[src/rtl/fix_byte_serializer_if.sv]
// fix_byte_serializer_if: field-in / byte-out bus between the FIX creator FSM and the serializer.
//   tag_i/t_size_i/checksum_i + tag_valid_i : tag field and checksum-trailer request
//   val_i/v_size_i + val_valid_i            : value field
//   byte_o/byte_valid_o/byte_ready_i        : serialized byte stream (valid/ready)
//   done_o/end_o/busy_o                     : pacing feedback to the creator
interface fix_byte_serializer_if #(
  parameter int VALUE_WIDTH = 256,
  parameter int SIZE = 64
);
  logic [31:0] tag_i;
  logic tag_valid_i;
  logic [4:0] t_size_i;
  logic [VALUE_WIDTH-1:0] val_i;
  logic val_valid_i;
  logic [SIZE-1:0] v_size_i;
  logic checksum_i;
  logic [7:0] byte_o;
  logic byte_valid_o;
  logic byte_ready_i;
  logic done_o;
  logic end_o;
  logic busy_o;
  modport master (
    output tag_i, tag_valid_i, t_size_i, val_i, val_valid_i, v_size_i, checksum_i, byte_ready_i,
    input byte_o, byte_valid_o, done_o, end_o, busy_o
  );
  modport slave (
    input tag_i, tag_valid_i, t_size_i, val_i, val_valid_i, v_size_i, checksum_i, byte_ready_i,
    output byte_o, byte_valid_o, done_o, end_o, busy_o
  );
endinterface

[src/rtl/fix_byte_serializer.sv]
// fix_byte_serializer: serializes FIX "tag=value<SOH>" fields LSB-byte-first, keeps a mod-256
// checksum and appends "10=ddd<SOH>" when the creator flags the checksum tag.
//   clk  : rising-edge clock
//   rst  : synchronous active-low reset
//   bus  : slave side of fix_byte_serializer_if (field inputs, byte stream, done/end/busy)
module fix_byte_serializer #(
  parameter int VALUE_WIDTH = 256,
  parameter int SIZE = 64
) (
  input logic clk,
  input logic rst,
  fix_byte_serializer_if.slave bus
);
  localparam int VB = VALUE_WIDTH / 8;
  typedef enum logic [3:0] {
    IDLE, TAG, EQ, WAIT_VAL, VAL, SOH, CK_TAG, CK_EQ, CK_D2, CK_D1, CK_D0, CK_SOH
  } state_t;
  state_t state;
  logic [31:0] tagReg;
  logic [VALUE_WIDTH-1:0] valReg;
  logic [5:0] cnt, idx, nxt, tagCnt, valCnt;
  logic [7:0] sum, d2, d1, d0;
  logic xfer, ckState, unusedBits;
  // Number of bytes to send is set by the highest set mask bit, not by the popcount.
  function automatic logic [5:0] msbCount(input logic [VB-1:0] m);
    msbCount = '0;
    for (int i = 0; i < VB; i++) if (m[i]) msbCount = 6'(i + 1);
  endfunction
  assign tagCnt = msbCount(VB'(bus.t_size_i[3:0]));
  assign valCnt = msbCount(bus.v_size_i[VB-1:0]);
  assign unusedBits = ^{bus.t_size_i[4], bus.v_size_i[SIZE-1:VB]};
  assign xfer = bus.byte_valid_o && bus.byte_ready_i;
  assign nxt = idx + 6'd1;
  assign ckState = state inside {CK_TAG, CK_EQ, CK_D2, CK_D1, CK_D0, CK_SOH};
  assign bus.busy_o = !(state inside {IDLE, WAIT_VAL});
  assign d2 = 8'h30 + sum / 8'd100;
  assign d1 = 8'h30 + (sum / 8'd10) % 8'd10;
  assign d0 = 8'h30 + sum % 8'd10;
  always_ff @(posedge clk) begin
    if (!rst) begin
      state <= IDLE;
      sum <= '0;
      tagReg <= '0;
      valReg <= '0;
      cnt <= '0;
      idx <= '0;
      bus.byte_o <= '0;
      bus.byte_valid_o <= 1'b0;
      bus.done_o <= 1'b0;
      bus.end_o <= 1'b0;
    end else begin
      bus.done_o <= 1'b0;
      bus.end_o <= 1'b0;
      // The trailer digits come from sum, so it only accumulates outside the checksum path.
      if (xfer) sum <= ckState ? (state == CK_SOH ? 8'd0 : sum) : sum + bus.byte_o;
      case (state)
        IDLE: if (bus.tag_valid_i) begin
          tagReg <= bus.tag_i;
          cnt <= tagCnt;
          idx <= '0;
          bus.byte_valid_o <= 1'b1;
          if (tagCnt == 6'd0) begin
            state <= bus.checksum_i ? CK_EQ : EQ;
            bus.byte_o <= 8'h3D;
          end else begin
            state <= bus.checksum_i ? CK_TAG : TAG;
            bus.byte_o <= bus.tag_i[7:0];
          end
        end
        TAG, CK_TAG: if (xfer) begin
          if (nxt < cnt) begin
            idx <= nxt;
            bus.byte_o <= tagReg[{nxt[1:0], 3'b000} +: 8];
          end else begin
            state <= state == TAG ? EQ : CK_EQ;
            bus.byte_o <= 8'h3D;
          end
        end
        EQ: if (xfer) begin
          state <= WAIT_VAL;
          bus.byte_valid_o <= 1'b0;
          bus.done_o <= 1'b1;
        end
        WAIT_VAL: if (bus.val_valid_i) begin
          valReg <= bus.val_i;
          cnt <= valCnt;
          idx <= '0;
          bus.byte_valid_o <= 1'b1;
          if (valCnt == 6'd0) begin
            state <= SOH;
            bus.byte_o <= 8'h01;
          end else begin
            state <= VAL;
            bus.byte_o <= bus.val_i[7:0];
          end
        end
        VAL: if (xfer) begin
          if (nxt < cnt) begin
            idx <= nxt;
            bus.byte_o <= valReg[{nxt, 3'b000} +: 8];
          end else begin
            state <= SOH;
            bus.byte_o <= 8'h01;
          end
        end
        SOH: if (xfer) begin
          state <= IDLE;
          bus.byte_valid_o <= 1'b0;
          bus.done_o <= 1'b1;
        end
        CK_EQ: if (xfer) begin
          state <= CK_D2;
          bus.byte_o <= d2;
        end
        CK_D2: if (xfer) begin
          state <= CK_D1;
          bus.byte_o <= d1;
        end
        CK_D1: if (xfer) begin
          state <= CK_D0;
          bus.byte_o <= d0;
        end
        CK_D0: if (xfer) begin
          state <= CK_SOH;
          bus.byte_o <= 8'h01;
        end
        CK_SOH: if (xfer) begin
          state <= IDLE;
          bus.byte_valid_o <= 1'b0;
          bus.end_o <= 1'b1;
        end
        default: state <= IDLE;
      endcase
    end
  end
endmodule

[src/flat_wrapper.sv]
// flat-port wrapper written by rule: the top's interface ports become plain ports
module fix_byte_serializer_flat 
#(
  parameter int VALUE_WIDTH = 256,
  parameter int SIZE = 64
)
  (clk, rst, bus_tag_i, bus_tag_valid_i, bus_t_size_i, bus_val_i, bus_val_valid_i, bus_v_size_i, bus_checksum_i, bus_byte_ready_i, bus_byte_o, bus_byte_valid_o, bus_done_o, bus_end_o, bus_busy_o);
  fix_byte_serializer_if #(.VALUE_WIDTH(VALUE_WIDTH), .SIZE(SIZE)) bus_i ();
  input logic clk;
  input logic rst;
  input wire logic [$bits(bus_i.tag_i)-1:0] bus_tag_i;
  input wire logic [$bits(bus_i.tag_valid_i)-1:0] bus_tag_valid_i;
  input wire logic [$bits(bus_i.t_size_i)-1:0] bus_t_size_i;
  input wire logic [$bits(bus_i.val_i)-1:0] bus_val_i;
  input wire logic [$bits(bus_i.val_valid_i)-1:0] bus_val_valid_i;
  input wire logic [$bits(bus_i.v_size_i)-1:0] bus_v_size_i;
  input wire logic [$bits(bus_i.checksum_i)-1:0] bus_checksum_i;
  input wire logic [$bits(bus_i.byte_ready_i)-1:0] bus_byte_ready_i;
  output wire logic [$bits(bus_i.byte_o)-1:0] bus_byte_o;
  output wire logic [$bits(bus_i.byte_valid_o)-1:0] bus_byte_valid_o;
  output wire logic [$bits(bus_i.done_o)-1:0] bus_done_o;
  output wire logic [$bits(bus_i.end_o)-1:0] bus_end_o;
  output wire logic [$bits(bus_i.busy_o)-1:0] bus_busy_o;
  assign bus_i.tag_i = bus_tag_i;
  assign bus_i.tag_valid_i = bus_tag_valid_i;
  assign bus_i.t_size_i = bus_t_size_i;
  assign bus_i.val_i = bus_val_i;
  assign bus_i.val_valid_i = bus_val_valid_i;
  assign bus_i.v_size_i = bus_v_size_i;
  assign bus_i.checksum_i = bus_checksum_i;
  assign bus_i.byte_ready_i = bus_byte_ready_i;
  assign bus_byte_o = bus_i.byte_o;
  assign bus_byte_valid_o = bus_i.byte_valid_o;
  assign bus_done_o = bus_i.done_o;
  assign bus_end_o = bus_i.end_o;
  assign bus_busy_o = bus_i.busy_o;
  fix_byte_serializer #(.VALUE_WIDTH(VALUE_WIDTH), .SIZE(SIZE)) u_core (.clk(clk), .rst(rst), .bus(bus_i));
endmodule
[config.mk]
export PLATFORM = asap7
export DESIGN_NAME = fix_byte_serializer_flat
export DESIGN_NICKNAME = d
export VERILOG_FILES = /design/src/rtl/fix_byte_serializer_if.sv /design/src/rtl/fix_byte_serializer.sv /design/src/flat_wrapper.sv
export SDC_FILE = /design/constraint.sdc
export NUM_CORES = 1
export LEC_CHECK = 0
export BUFFER_PORTS_ARGS = -buffer_cell BUFx2_ASAP7_75t_R
export CORE_MARGIN = 1
export CORE_UTILIZATION = 52
export CORNER = WC
export DETAILED_ROUTE_END_ITERATION = 16
export GPL_ROUTABILITY_DRIVEN = 0
export GPL_TIMING_DRIVEN = 0
export PLACE_DENSITY = 0.79
export SETUP_SLACK_MARGIN = 20.0
export SYNTH_ARGS = -nofsm -noshare
export SYNTH_HDL_FRONTEND = slang
export SYNTH_SLANG_ARGS = --single-unit
export TNS_END_PERCENT = 1
[constraint.sdc]
# times in ps, capacitances in fF
create_clock -name clk -period 574 [get_ports clk]
set_input_delay 86.1 -clock clk [delete_from_list [all_inputs] [get_ports clk]]
set_output_delay 86.1 -clock clk [all_outputs]
set_load 5 [all_outputs]
[After elaboration in Yosys (flattened, before gate mapping)]
Cells that the tools add are included.
Cells by class
  add/sub/neg operators: 5
  multiplexer cells: 82
  divide/modulo/power cells: 4
  reductions and logical operators: 25
  shift-type cells: 2
  eq/ne operators: 27
  magnitude comparators: 1
Operator list (number)
  $shiftx A256 B10 Y8: 1
  $mux W8: 14
  $mux W4: 21
  $mux W5: 16
  $pmux W8 S8: 1
  $mux W6: 7
  $pmux W4 S10: 1
  $shiftx A32 B6 Y8: 1
  $add A6 B8 Y8 const A: 3
  $mux W3: 8
  $ne A2 B1 Y1 const B: 11
  $pmux W6 S3: 1
  $eq A4 B3 Y1 const B: 4
  $eq A4 B4 Y1 const B: 4
  $mod A8 B4 Y8 const B: 2
  $logic_not A6 Y1: 2
  $pmux W6 S2: 1
  $reduce_and A12 Y1: 1
  $ne A2 B2 Y1 const B: 5
  $reduce_and A2 Y1: 5
  $reduce_and A9 Y1: 1
  $add A8 B8 Y8: 1
  $div A8 B4 Y8 const B: 1
  $div A8 B7 Y8 const B: 1
  other kinds (19): 33
Storage, ports and cells
  input bits: 363
  output and inout bits: 12
  word-level logic and storage cells: 156
  register bits after elaboration: 323

[Depth between registers and ports, before layout]
Gate-level depths: netlist of the first run.
  word-level depth: 36
  gate-level depth with buffers: 12
  mapped depth without buffers: 12

[Least setup slack after synthesis of the first run]
No wires, ideal clock.
  path type: reg2reg
  start: register u_core.sum[2]
  end: register u_core.sum[7]
  required time: 545.7 ps
  period minus slack after synthesis: 610.3 ps
  library setup time: 28.3 ps
  stages on the path, launching flop included: 13
  data arrival time: 582.0 ps
  buffers on the path: 1
  setup slack: -36.3 ps
  path through: DFFHQNx1 > INVx1 > BUFx2 > FAx1 > FAx1 > FAx1 > INVx1 > FAx1 > FAx1 > XNOR2x2 > OA21x2 > NOR2x1 > OA21x2
Between the ends
  word-level cells in the longest chain between the ends: 2
RTL lines
  from (decl): RTL line fix_byte_serializer.sv:22  | logic [7:0] sum, d2, d1, d0;
  from (signal assigned): RTL line fix_byte_serializer.sv:55  | if (xfer) sum <= ckState ? (state == CK_SOH ? 8'd0 : sum) : sum + bus.byte_o;
  $add A8 B8 Y8: RTL line fix_byte_serializer.sv:55
  $mux W8: RTL line fix_byte_serializer.sv:55
Every way passes these cells.
A chain may end at the register's enable or synchronous reset.

[Worst setup path in the final report of the first run]
  start: register u_core.idx[1]
  end: register, netlist name u_core.bus.byte_o[3]
Between the ends
  word-level cells in the longest chain between the ends: 5
  elaborated cells on any way between the ends: 9
  classes of those cells: add/sub: 1; order compare: 1; shift: 2; mux: 5
RTL lines
  from (decl): RTL line fix_byte_serializer.sv:21  | logic [5:0] cnt, idx, nxt, tagCnt, valCnt;
  from (signal assigned): RTL line fix_byte_serializer.sv:72  | idx <= nxt;
  from (signal assigned): RTL line fix_byte_serializer.sv:99  | idx <= nxt;
  $add A6 B1 Y6 (*): RTL line fix_byte_serializer.sv:33  | assign nxt = idx + 6'd1;
  $shiftx A256 B10 Y8, or another cell as far along: RTL line fix_byte_serializer.sv:100  | bus.byte_o <= valReg[{nxt, 3'b000} +: 8];
  $mux W8, on equally long branches: RTL line fix_byte_serializer.sv:98, fix_byte_serializer.sv:71
  $mux W8, on equally long branches: RTL line fix_byte_serializer.sv:97, fix_byte_serializer.sv:70
  $pmux W8 S8 (*): RTL line fix_byte_serializer.sv:56  | case (state)
Every way passes the cells marked *; elsewhere a longest branch is shown, timed or not. The select of a mux whose other input is x is not followed.

==> summary.md, run 1 <==
| Metric | Value |
|---|---|
| Grt total ovfl | `0` |
| Synth area leader | `DFFHQNx1` |
| Inserted Diodes | `0` |
| DRC Markers | `0` |
| Setup TNS Final | `-222.2 ps` |
| CORE AREA | `516.8 um^2` |
| CP Launch Type | `register` |
| Worst skew pair latency | `around 140 ps` |
| Async SR Flop Fraction | `0%` |
| Min-Delay Path Class | `input port to register` |
| DP Wirelength | `6330 um` |
| Max Clk Rate | `1.672 GHz` |
| Initial Util | `between 50 and 60%` |
| M4 Resource Use GR | `4.498%` |
| Slew Limit Fails | `0` |
| Slew margin rel. | `approximately 63%` |
| Reg2reg path depth | `11` |
| TritonCTS Sinks | `approximately 320` |
| Buffers on Ports | `340` |
| CTS tree | `built` |
| Overall Power | `~0.0019 W` |
| Busiest grt layer | `M2` |
| Synth top area cells | `DFFHQNx1 35%, OA211x2 15%, BUFx2 12%` |
| M3 Use GR | `between 30% and 40%` |
| Clock Tree Root | `BUFx8` |
| Sw Share | `between 30% and 40%` |
| Vias in the first global route | `slightly above 20000` |
| Crit. End Element | `register` |
| Final cell count without fillers | `between 2000 and 3000` |
| Netlist cell types | `47` |
| Syn Inst Count | `approximately 2200` |
| Mapped cell area | `about 270 um^2` |
| DP Cell Count | `2668` |
| First-pass GRT wire length | `~12000 um` |
| Area Growth Syn to Fin | `16.06%` |
| Synth Register Bits | `323` |
| Largest net degree at the start of global routing | `24` |
| I/O pin total | `between 300 and 400` |
| Remaining antenna violation count after routing | `0` |
| Seq pwr share | `36.7%` |
| Int Pwr | `approximately 0.0012 W` |
| Least-Margin Pin Slew | `between 100 and 150 ps` |
| H-tree depth reported by CTS | `1` |
| Synth warnings | `1` |
| Worst Hold Depth | `3` |
| PnR worst setup slack | `-24.10 ps` |
| Vias per inst | `between 8 and 9` |
| Status | `complete, but fails checks` |
| Combinational power share | `about two fifths` |
| Num rows | `84` |
| Synth top area share | `around a third` |
| Crit Path Class | `register to register` |
| Crit-path max FO | `7` |
| Final Skew | `about 21 ps` |
| Peak VDD IR | `0.002287 V` |
| Worst Path Arrival | `about 700 ps` |
| Final setup fails | `16` |
| Worst-path clk slew | `between 20 and 25 ps` |
| Iter 0 DRT Violations | `slightly above 700` |
| Maxcap violations | `0` |
| Hold_buf cts | `0` |
| Share of layout cells above drive strength 1 | `between 50% and 60%` |
| Data required time of the worst path | `just under 700 ps` |
| First-pass iteration count of the detailed router | `4` |
| Post-synth top flop | `DFFHQNx1` |
| Vias post-DR | `22780` |
| Syn_area_per_cell | `approximately 0.13 um^2` |
| Syn Nets | `2529` |
| DRT Wirelength | `around 8200 um` |
| NetSw | `0.0006229 W` |
| Clock power share | `~23%` |
| Tcrit/Tclk final | `104.2%` |
| Max clock buf depth | `3` |
| Sequential share of the synthesized area | `34.74%` |
| Die Height | `about 25 um` |
| Final hold vios | `0` |
| Gr usage total | `around 15%` |
| Grt M2 use | `between 30 and 40%` |
| Crit path time final | `598.1 ps` |
| Routed len/inst | `about 3.0 um` |
| Total CTS buffers | `20` |
| DIE AREA | `a little over 600 um^2` |
| RSZ-0062 raised after global routing | `true` |
| Leakage power | `4656 nW` |
| Die width | `24.83 um` |
| Failing checks | `negative setup slack` |
| Pwr/cell area | `5962 nW/um^2` |
| Final net count | `roughly 2900` |
-- final cells by class --
class	count	area, um^2
Clock buffer	31	7.757
Multi-Input combinational cell	1290	139.7
Fill cell	2679	202.2
Tap cell	168	4.899
Buffer	465	36.25
Sequential cell	323	94.19
Clock inverter	4	1.152
Timing Repair Buffer	364	27.08
Inverter	79	3.601
-- cells in the final DEF (no fill, tap or decap), types with 4 or more instances in the layout --
master,instances
BUFx2,755
OA211x2,351
DFFHQNx1,323
NAND2x1,312
AO21x1,111
OA21x2,86
INVx1,71
BUFx3,45
AND2x2,43
NOR2x1,41
AND3x1,34
OR3x1,34
OA22x2,29
OR4x1,25
AO32x1,24
AO221x1,22
BUFx6f,20
OR2x2,17
BUFx16f,17
AOI21x1,15
AO22x1,15
BUFx4f,14
OA222x2,13
OAI22x1,12
AO31x2,12
AND4x1,11
OA31x2,11
OAI21x1,10
INVx2,6
NAND2x2,6
AOI211x1,6
NOR3x1,6
FAx1,6
XNOR2x2,5
NAND3x1,4
-- synthesized netlist by cell type (13+ instances only) --
cell and count:
AND2x2 45, AND3x1 35, AO21x1 111, AO221x1 22, AO22x1 15, AO32x1 24, AOI21x1 15, BUFx2 456
DFFHQNx1 323, INVx1 77, NAND2x1 318, NOR2x1 44, OA211x2 351, OA21x2 86, OA222x2 13, OA22x2 29
OR2x2 18, OR3x1 34, OR4x1 25
-- cells by family (layout without fill, tap and decap cells) --
| family | count (synthesis) | count (layout) | share of synthesized area [%] |
|---|---|---|---|
| DFF | 323 | 323 | 34.74 |
| buffers and inverters | 547 | 943 | 14.03 |
| and+or+nand+nor | 548 | 548 | 18.29 |
| adders and majority gates | 7 | 7 | 0.5002 |
| xor gates and xnor gates | 8 | 8 | 0.4733 |
| AOI/OAI and AO/OA | 727 | 727 | 31.97 |
-- per-layer routing --
| metal | share of wire, % | wire (um) |
|---|---|---|
| M7 | 0.098 | 8 |
| M6 | 0.13 | 11 |
| M4 | 15 | 1261 |
| M2 | 32 | 2615 |
| M5 | 5.0 | 405 |
| M3 | 47 | 3852 |
-- per-stage QoR --
stage | setup WS [ps] | hold slack (ps) | instance area, um^2 | util [%]
floorplan | -27.10 | 109.7 | 271.1 | -
global placement | -82.13 | 112.3 | 300.8 | 58.20
detailed placement | -84.18 | 111.6 | 300.8 | 58.20
CTS | -27.30 | 10.90 | 313.5 | 60.65
global route | -51.67 | 8.747 | 314.7 | 60.88
finish | -24.10 | 14.21 | 314.7 | 60.88
-- what timing repair did --
item	CTS	global route
resized for setup	90	30
setup buffers	21	3
endpoints found under the setup margin	274	243
hold endpoints to repair	0	0
pin swaps	21	19
-- final timing paths --
| path | from | endpoint | slack (ps) |
|---|---|---|---|
| worst min register to register | u_core.bus.byte_valid_o$_SDFFE_PN0P_ | u_core.bus.byte_valid_o$_SDFFE_PN0P_ | 113 |
| worst max-delay path | u_core.idx[1]$_SDFFE_PN0P_ | u_core.bus.byte_o[3]$_SDFFE_PN0P_ | -24 |
| worst min-delay path | bus_val_i[3] | u_core.bus.byte_o[3]$_SDFFE_PN0P_ | 14 |
| worst max register to register | u_core.idx[1]$_SDFFE_PN0P_ | u_core.bus.byte_o[3]$_SDFFE_PN0P_ | -24 |
-- power groups by stage --
stage	Clock (W)	Sequential [W]	Combinational (W)
floorplan	0	0.000698	0.000582
global placement	0	0.000706	0.000713
detailed placement	0	0.000707	0.000719
CTS	0.000423	0.000688	0.000742
global route	0.000438	0.000692	0.000785
finish	0.000425	0.000689	0.000762
-- state kept, by name (all words and copies together) (netlist names) --
| signal | flops |
|---|---|
| u_core.bus.byte_o | 8 |
| u_core.bus.byte_valid_o | 1 |
| u_core.bus.done_o | 1 |
| u_core.bus.end_o | 1 |
| u_core.cnt | 6 |
| u_core.idx | 6 |
| u_core.state | 4 |
| u_core.sum | 8 |
| u_core.tagReg | 32 |
| u_core.valReg | 256 |
-- worst max-delay path: stages (launching register included) --
cell and delay (ps):
DFFHQNx1 98, BUFx3 41, BUFx6f 34, BUFx2 38
OR2x2 37, AO32x1 46, OA21x2 29, OR3x1 47
OA211x2 59, OR4x1 67, NAND3x1 25, AO211x2 41
No activity file was read; power rests on OpenSTA's default activity.
==> run 2: changes to the inputs <==
--- a/config.mk
+++ b/config.mk
@@ -6,13 +6,15 @@
 export NUM_CORES = 1
 export LEC_CHECK = 0
 export BUFFER_PORTS_ARGS = -buffer_cell BUFx2_ASAP7_75t_R
+export CELL_PAD_IN_SITES_DETAIL_PLACEMENT = 0
+export CELL_PAD_IN_SITES_GLOBAL_PLACEMENT = 2
 export CORE_MARGIN = 1
-export CORE_UTILIZATION = 52
+export CORE_UTILIZATION = 33
 export CORNER = WC
 export DETAILED_ROUTE_END_ITERATION = 16
 export GPL_ROUTABILITY_DRIVEN = 0
 export GPL_TIMING_DRIVEN = 0
-export PLACE_DENSITY = 0.79
+export PLACE_DENSITY_LB_ADDON = 0.1
 export SETUP_SLACK_MARGIN = 20.0
 export SYNTH_ARGS = -nofsm -noshare
 export SYNTH_HDL_FRONTEND = slang
==> summary.md, run 2 (synthesized netlist as in run 1, its figures left out) <==
| Metric | Value |
|---|---|
| Maxcap violations | `0` |
| Peak VDD IR | `between 0.002 and 0.003 V` |
| Seq pwr share | `between 30% and 40%` |
| Worst Path Arrival | `729 ps` |
| Total CTS buffers | `22` |
| Data required time of the worst path | `~680 ps` |
| I/O pin total | `~380` |
| Number of flip-flops under the largest register name | `approximately 260` |
| Final Skew | `approximately 21 ps` |
| Leakage power | `around 4600 nW` |
| Iter 0 DRT Violations | `502` |
| Crit Path Class | `register to register` |
| Pwr/cell area | `6001 nW/um^2` |
| Status | `complete, but fails checks` |
| Sw Share | `roughly a third` |
| Vias per inst | `roughly 8.0` |
| Reg area | `between 90 and 100 um^2` |
| Failing checks | `negative setup slack` |
| Worst-path clk slew | `around 24 ps` |
| Die width | `between 30 and 40 um` |
| First-pass GRT wire length | `13190 um` |
| Setup TNS Final | `-476.1 ps` |
| Initial Util | `about a third` |
| Most flop-heavy register | `u_core.valReg` |
| Most common cell after layout, fill and taps aside | `BUFx2` |
| Overall Power | `roughly 0.0019 W` |
| Reg2reg path depth | `9` |
| Final net count | `roughly 2900` |
| Least-Margin Pin Slew | `between 100 and 150 ps` |
| Int Pwr | `0.001254 W` |
| RSZ-0062 raised after global routing | `true` |
| Largest net degree at the start of global routing | `21` |
| Final Core Density | `~39%` |
| Remaining antenna violation count after routing | `0` |
| Hold Path Origin | `bus_val_i[3]` |
| CTS tree | `built` |
| Crit path time final | `roughly 600 ps` |
| Fillers | `4266` |
| Grt total ovfl | `0` |
| Routed len/inst | `roughly 3.4 um` |
| Vias in the first global route | `between 15000 and 20000` |
| Max clock buf depth | `3` |
| Clock Tree Root | `BUFx8` |
| Clock power share | `23.0%` |
| Crit. End Element | `register` |
| Final hold vios | `0` |
| Gr usage total | `between 10% and 20%` |
| DIE AREA | `about 940 um^2` |
| Hold_buf cts | `0` |
| Regs by FF count | `u_core.valReg (256), u_core.tagReg (32)` |
| Share of layout cells above drive strength 1 | `between 50% and 60%` |
| Slew margin rel. | `approximately 60%` |
| DRT Wirelength | `9593 um` |
| DP Wirelength | `about 7400 um` |
| Crit-path max FO | `10` |
| Max Clk Rate | `between 1.5 and 2 GHz` |
| NetSw | `between 0.0006 and 0.0007 W` |
| Multi-input combinational cell area | `between 100 and 150 um^2` |
| Buffers on Ports | `340` |
| Area Growth Syn to Fin | `17.01%` |
| Worst Setup SP | `u_core.idx[1]$_SDFFE_PN0P_` |
| First-pass iteration count of the detailed router | `4` |
| Worst r2r src | `u_core.idx[1]$_SDFFE_PN0P_` |
| Worst Hold Depth | `3` |
| Most frequent cells in the layout | `746 x BUFx2, 351 x OA211x2, 323 x DFFHQNx1` |
| WHS | `roughly 12 ps` |
| PnR worst setup slack | `-44.31 ps` |
| Combinational power share | `between 40% and 50%` |
| Inserted Diodes | `0` |
| DRC Markers | `0` |
| Min-Delay Path Class | `input port to register` |
| Die Height | `a little over 30 um` |
| Final setup fails | `18` |
| CP Launch Type | `register` |
| Slew Limit Fails | `0` |
| Final Instance Area | `around 320 um^2` |
| H-tree depth reported by CTS | `1` |
| Num rows | `around 110` |
| Worst skew pair latency | `143 ps` |
| CORE AREA | `811.4 um^2` |
| Placement Cell Area | `303.6 um^2` |
| TritonCTS Sinks | `about 320` |
| Vias post-DR | `~23000` |
| Tcrit/Tclk final | `107.7%` |
-- run 2: cell types whose count changed in the layout (fill, tap and decap cells not counted), sizes merged --
cell / change
BUF: -6
CKINVDC: +1
-- run 2: layer usage --
metal,share of wire [%],global-route usage (%),wire length [um],up-vias
M1,-,-,-,8163
M2,41,28.54,3966,12760
M3,49,24.88,4655,1379
M4,7.3,1.963,696,233
M5,2.9,1.838,275,0
M6,0,0,0,0
M7,0,0,0,-
-- run 2: layout make-up --
| type | count | area share [%] |
|---|---|---|
| inverters | 79 | 1.126 |
| repair buffers | 353 | 8.287 |
| clock inverters | 5 | 0.4229 |
| plain buffers | 467 | 11.45 |
| flip-flops and latches | 323 | 29.69 |
| well taps | 263 | 2.418 |
| clock buffers | 34 | 2.514 |
| multi-input cells | 1290 | 44.09 |
-- run 2: worst paths after layout --
path,slack [ps],to
max,-44,u_core.bus.byte_o[4]$_SDFFE_PN0P_
min reg2reg,117,u_core.bus.byte_valid_o$_SDFFE_PN0P_
max reg2reg,-44,u_core.bus.byte_o[4]$_SDFFE_PN0P_
min,12,u_core.bus.byte_o[3]$_SDFFE_PN0P_
-- run 2: power by group through the flow --
stage	Clock (W)	Combinational, W	Sequential, W
2_1_floorplan	0	0.000582	0.000698
3_5_place_dp	0	0.000741	0.000708
4_1_cts	0.000441	0.000767	0.000690
3_3_place_gp	0	0.000740	0.000708
5_1_grt	0.000458	0.000809	0.000693
6_report	0.000437	0.000777	0.000689
-- run 2: critical path, cell delays in order, from the launching register on --
cell      delay, ps
DFFHQNx1         93
BUFx5            62
BUFx4f           53
OA22x2           51
AO32x1           47
OA211x2          59
OR3x1            56
OA211x2          60
AOI211x1         41
OA31x2           54
-- run 2: timing repair --
action / 4_1_cts / 5_1_grt
gates resized for setup: 96 / 27
setup buffers: 9 / 4
pin swaps: 10 / 14
endpoints found under the setup margin: 279 / 254
-- run 2: per-stage QoR --
step / worst slack, ps / std cells
2_1_floorplan: -27.10 / 2160
3_5_place_dp: -117.0 / 2763
6_report: -44.31 / 2814
5_1_grt: -59.94 / 2814
3_3_place_gp: -112.8 / 2763
4_1_cts: -38.62 / 2811
==> run 3: changes to the inputs <==
--- a/config.mk
+++ b/config.mk
@@ -13,8 +13,8 @@
 export CORNER = WC
 export DETAILED_ROUTE_END_ITERATION = 16
 export GPL_ROUTABILITY_DRIVEN = 0
-export GPL_TIMING_DRIVEN = 0
-export PLACE_DENSITY_LB_ADDON = 0.1
+export GPL_TIMING_DRIVEN = 1
+export PLACE_DENSITY = 0.88
 export SETUP_SLACK_MARGIN = 20.0
 export SYNTH_ARGS = -nofsm -noshare
 export SYNTH_HDL_FRONTEND = slang
==> constraint.sdc (replaced) <==
# times in ps, capacitances in fF
create_clock -name clk -period 574 [get_ports clk]
set_input_delay 86.1 -clock clk [delete_from_list [all_inputs] [get_ports clk]]
set_output_delay 86.1 -clock clk [all_outputs]
set_load 2 [all_outputs]
==> summary.md, run 3 (synthesized netlist as in run 1, its figures left out) <==
| Metric | Value |
|---|---|
| Status | `complete, but fails checks` |
| Failing checks | `negative setup slack` |
| Area Growth Syn to Fin | `12.10%` |
| Leakage power | `between 4000 and 5000 nW` |
| Die Height | `30.66 um` |
| TritonCTS Sinks | `323` |
| Largest net degree at the start of global routing | `about 110` |
| Total CTS buffers | `20` |
| Slew margin rel. | `37.07%` |
| Routed len/inst | `2.954 um` |
| First-pass iteration count of the detailed router | `4` |
| Clock Tree Root | `BUFx8` |
| Most flop-heavy register | `u_core.valReg` |
| Maxcap violations | `0` |
| Worst Path Arrival | `approximately 710 ps` |
| Vias in the first global route | `about 18000` |
| DIE AREA | `about 940 um^2` |
| Initial Util | `between 30% and 40%` |
| Iter 0 DRT Violations | `678` |
| Least-Margin Pin Slew | `approximately 200 ps` |
| Crit Path Class | `register to register` |
| Buffers on Ports | `roughly 340` |
| Most common cell after layout, fill and taps aside | `BUFx2` |
| Vias per inst | `between 7 and 8` |
| Slew Limit Fails | `0` |
| DRT Wirelength | `roughly 8000 um` |
| Worst-path clk slew | `between 20 and 25 ps` |
| Final hold vios | `0` |
| Num rows | `roughly 110` |
| Number of flip-flops under the largest register name | `approximately 260` |
| CTS tree | `built` |
| Vias post-DR | `~21000` |
| CORE AREA | `between 800 and 900 um^2` |
| Crit. End Element | `register` |
| Fillers | `around 3800` |
| Inserted Diodes | `0` |
| Worst skew pair latency | `around 130 ps` |
| RSZ-0062 raised after global routing | `true` |
| Worst Setup SP | `u_core.sum[0]$_SDFFE_PN0P_` |
| Peak VDD IR | `between 0.002 and 0.0025 V` |
| Worst r2r src | `u_core.sum[0]$_SDFFE_PN0P_` |
| Min-Delay Path Class | `input port to register` |
| Hold Path Origin | `bus_val_i[117]` |
| Most frequent cells in the layout | `589 x BUFx2, 351 x OA211x2, 320 x DFFHQNx1` |
| First-pass GRT wire length | `10980 um` |
| DRC Markers | `0` |
| Final Skew | `roughly 14 ps` |
| Max Clk Rate | `between 1.5 and 2 GHz` |
| H-tree depth reported by CTS | `1` |
| PnR worst setup slack | `-26.27 ps` |
| Place WS | `-28.97 ps` |
| Regs by FF count | `u_core.valReg (256), u_core.tagReg (32)` |
| M4 wire length | `roughly 900 um` |
| WL M3 | `between 3000 and 4000 um` |
| Data required time of the worst path | `approximately 680 ps` |
| Share of layout cells above drive strength 1 | `a little over half` |
| Die width | `~30 um` |
| Pwr/cell area | `6001 nW/um^2` |
| Final cell count without fillers | `~2600` |
| Final net count | `2728` |
| Remaining antenna violation count after routing | `0` |
| Final setup fails | `17` |
| Max clock buf depth | `3` |
| Tcrit/Tclk final | `104.6%` |
| DP Cell Count | `between 2000 and 2500` |
| Grt total ovfl | `0` |
| CP Launch Type | `register` |
| Reg2reg path depth | `12` |
| I/O pin total | `375` |
| Crit path time final | `600.3 ps` |
| Gr usage total | `9.440%` |
| Worst Hold Depth | `2` |
| Crit-path max FO | `2` |
| WL M2 | `3084 um` |
| DP Wirelength | `roughly 5900 um` |
run 3: power by group:
group / internal, W / switching, W
clock network: 0.000257 / 0.000194
logic: 0.000340 / 0.000342
registers: 0.000643 / 0.0000431
total: 0.00124 / 0.000579
run 3: area by class of cell:
type / instances / area [um^2] / share of cell area, %
Multi-Input combinational cell: 1290 / 139.0 / 45.75
Sequential cell: 323 / 94.26 / 31.02
Timing Repair Buffer: 645 / 50.13 / 16.49
Clock buffer: 32 / 8.821 / 2.903
Tap cell: 263 / 7.669 / 2.524
Inverter: 79 / 3.514 / 1.156
Clock inverter: 3 / 0.4666 / 0.1535
run 3: critical path, stage by stage (launching register included):
cell and delay (ps):
DFFHQNx1 82, OR2x2 45, FAx1 41, FAx1 49, FAx1 54, FAx1 41, INVx1 32, FAx1 39
FAx1 45, XNOR2x2 66, OA21x2 38, NOR2x1 16, OA21x2 31
run 3: final timing paths:
| check | slack (ps) | endpoint |
|---|---|---|
| worst max-delay path | -26 | u_core.sum[7]$_SDFFE_PN0P_ |
| worst max register to register | -26 | u_core.sum[7]$_SDFFE_PN0P_ |
| worst min register to register | 115 | u_core.bus.byte_valid_o$_SDFFE_PN0P_ |
| worst min-delay path | 5 | u_core.valReg[117]$_SDFFE_PN0P_ |
run 3: timing repair:
action / CTS / global route
endpoints found under the setup margin: 19 / 20
cloned: 0 / 0
hold endpoints to repair: 28 / 135
hold buffers: 28 / 135
setup buffers: 1 / 0
pin swaps: 8 / 6
gates resized for setup: 11 / 4
run 3: metrics by stage:
step	util [%]	power (W)	setup TNS, ps	hold WS, ps	instance area (um^2)
after floorplan	-	0.001273	-23.98	109.7	271.1
after global placement	34.76	0.001360	-137.5	112.8	282.1
after detailed placement	34.76	0.001364	-160.5	113.5	282.1
after CTS	36.23	0.001810	-65.49	0.03363	293.9
after global routing	37.46	0.001874	-313.5	0.006994	303.9
final	37.46	0.001824	-167.4	4.590	303.9
run 3: metal layers:
| layer | up-vias | global-route usage [%] | part of all wire (%) |
|---|---|---|---|
| M6 | 0 | 0 | 0 |
| M5 | 0 | 1.688 | 2.8 |
| M4 | 216 | 3.532 | 12 |
| M2 | 11440 | 22.62 | 40 |
| M7 | - | 0 | 0 |
| M3 | 1391 | 18.21 | 46 |
| M1 | 7808 | - | - |
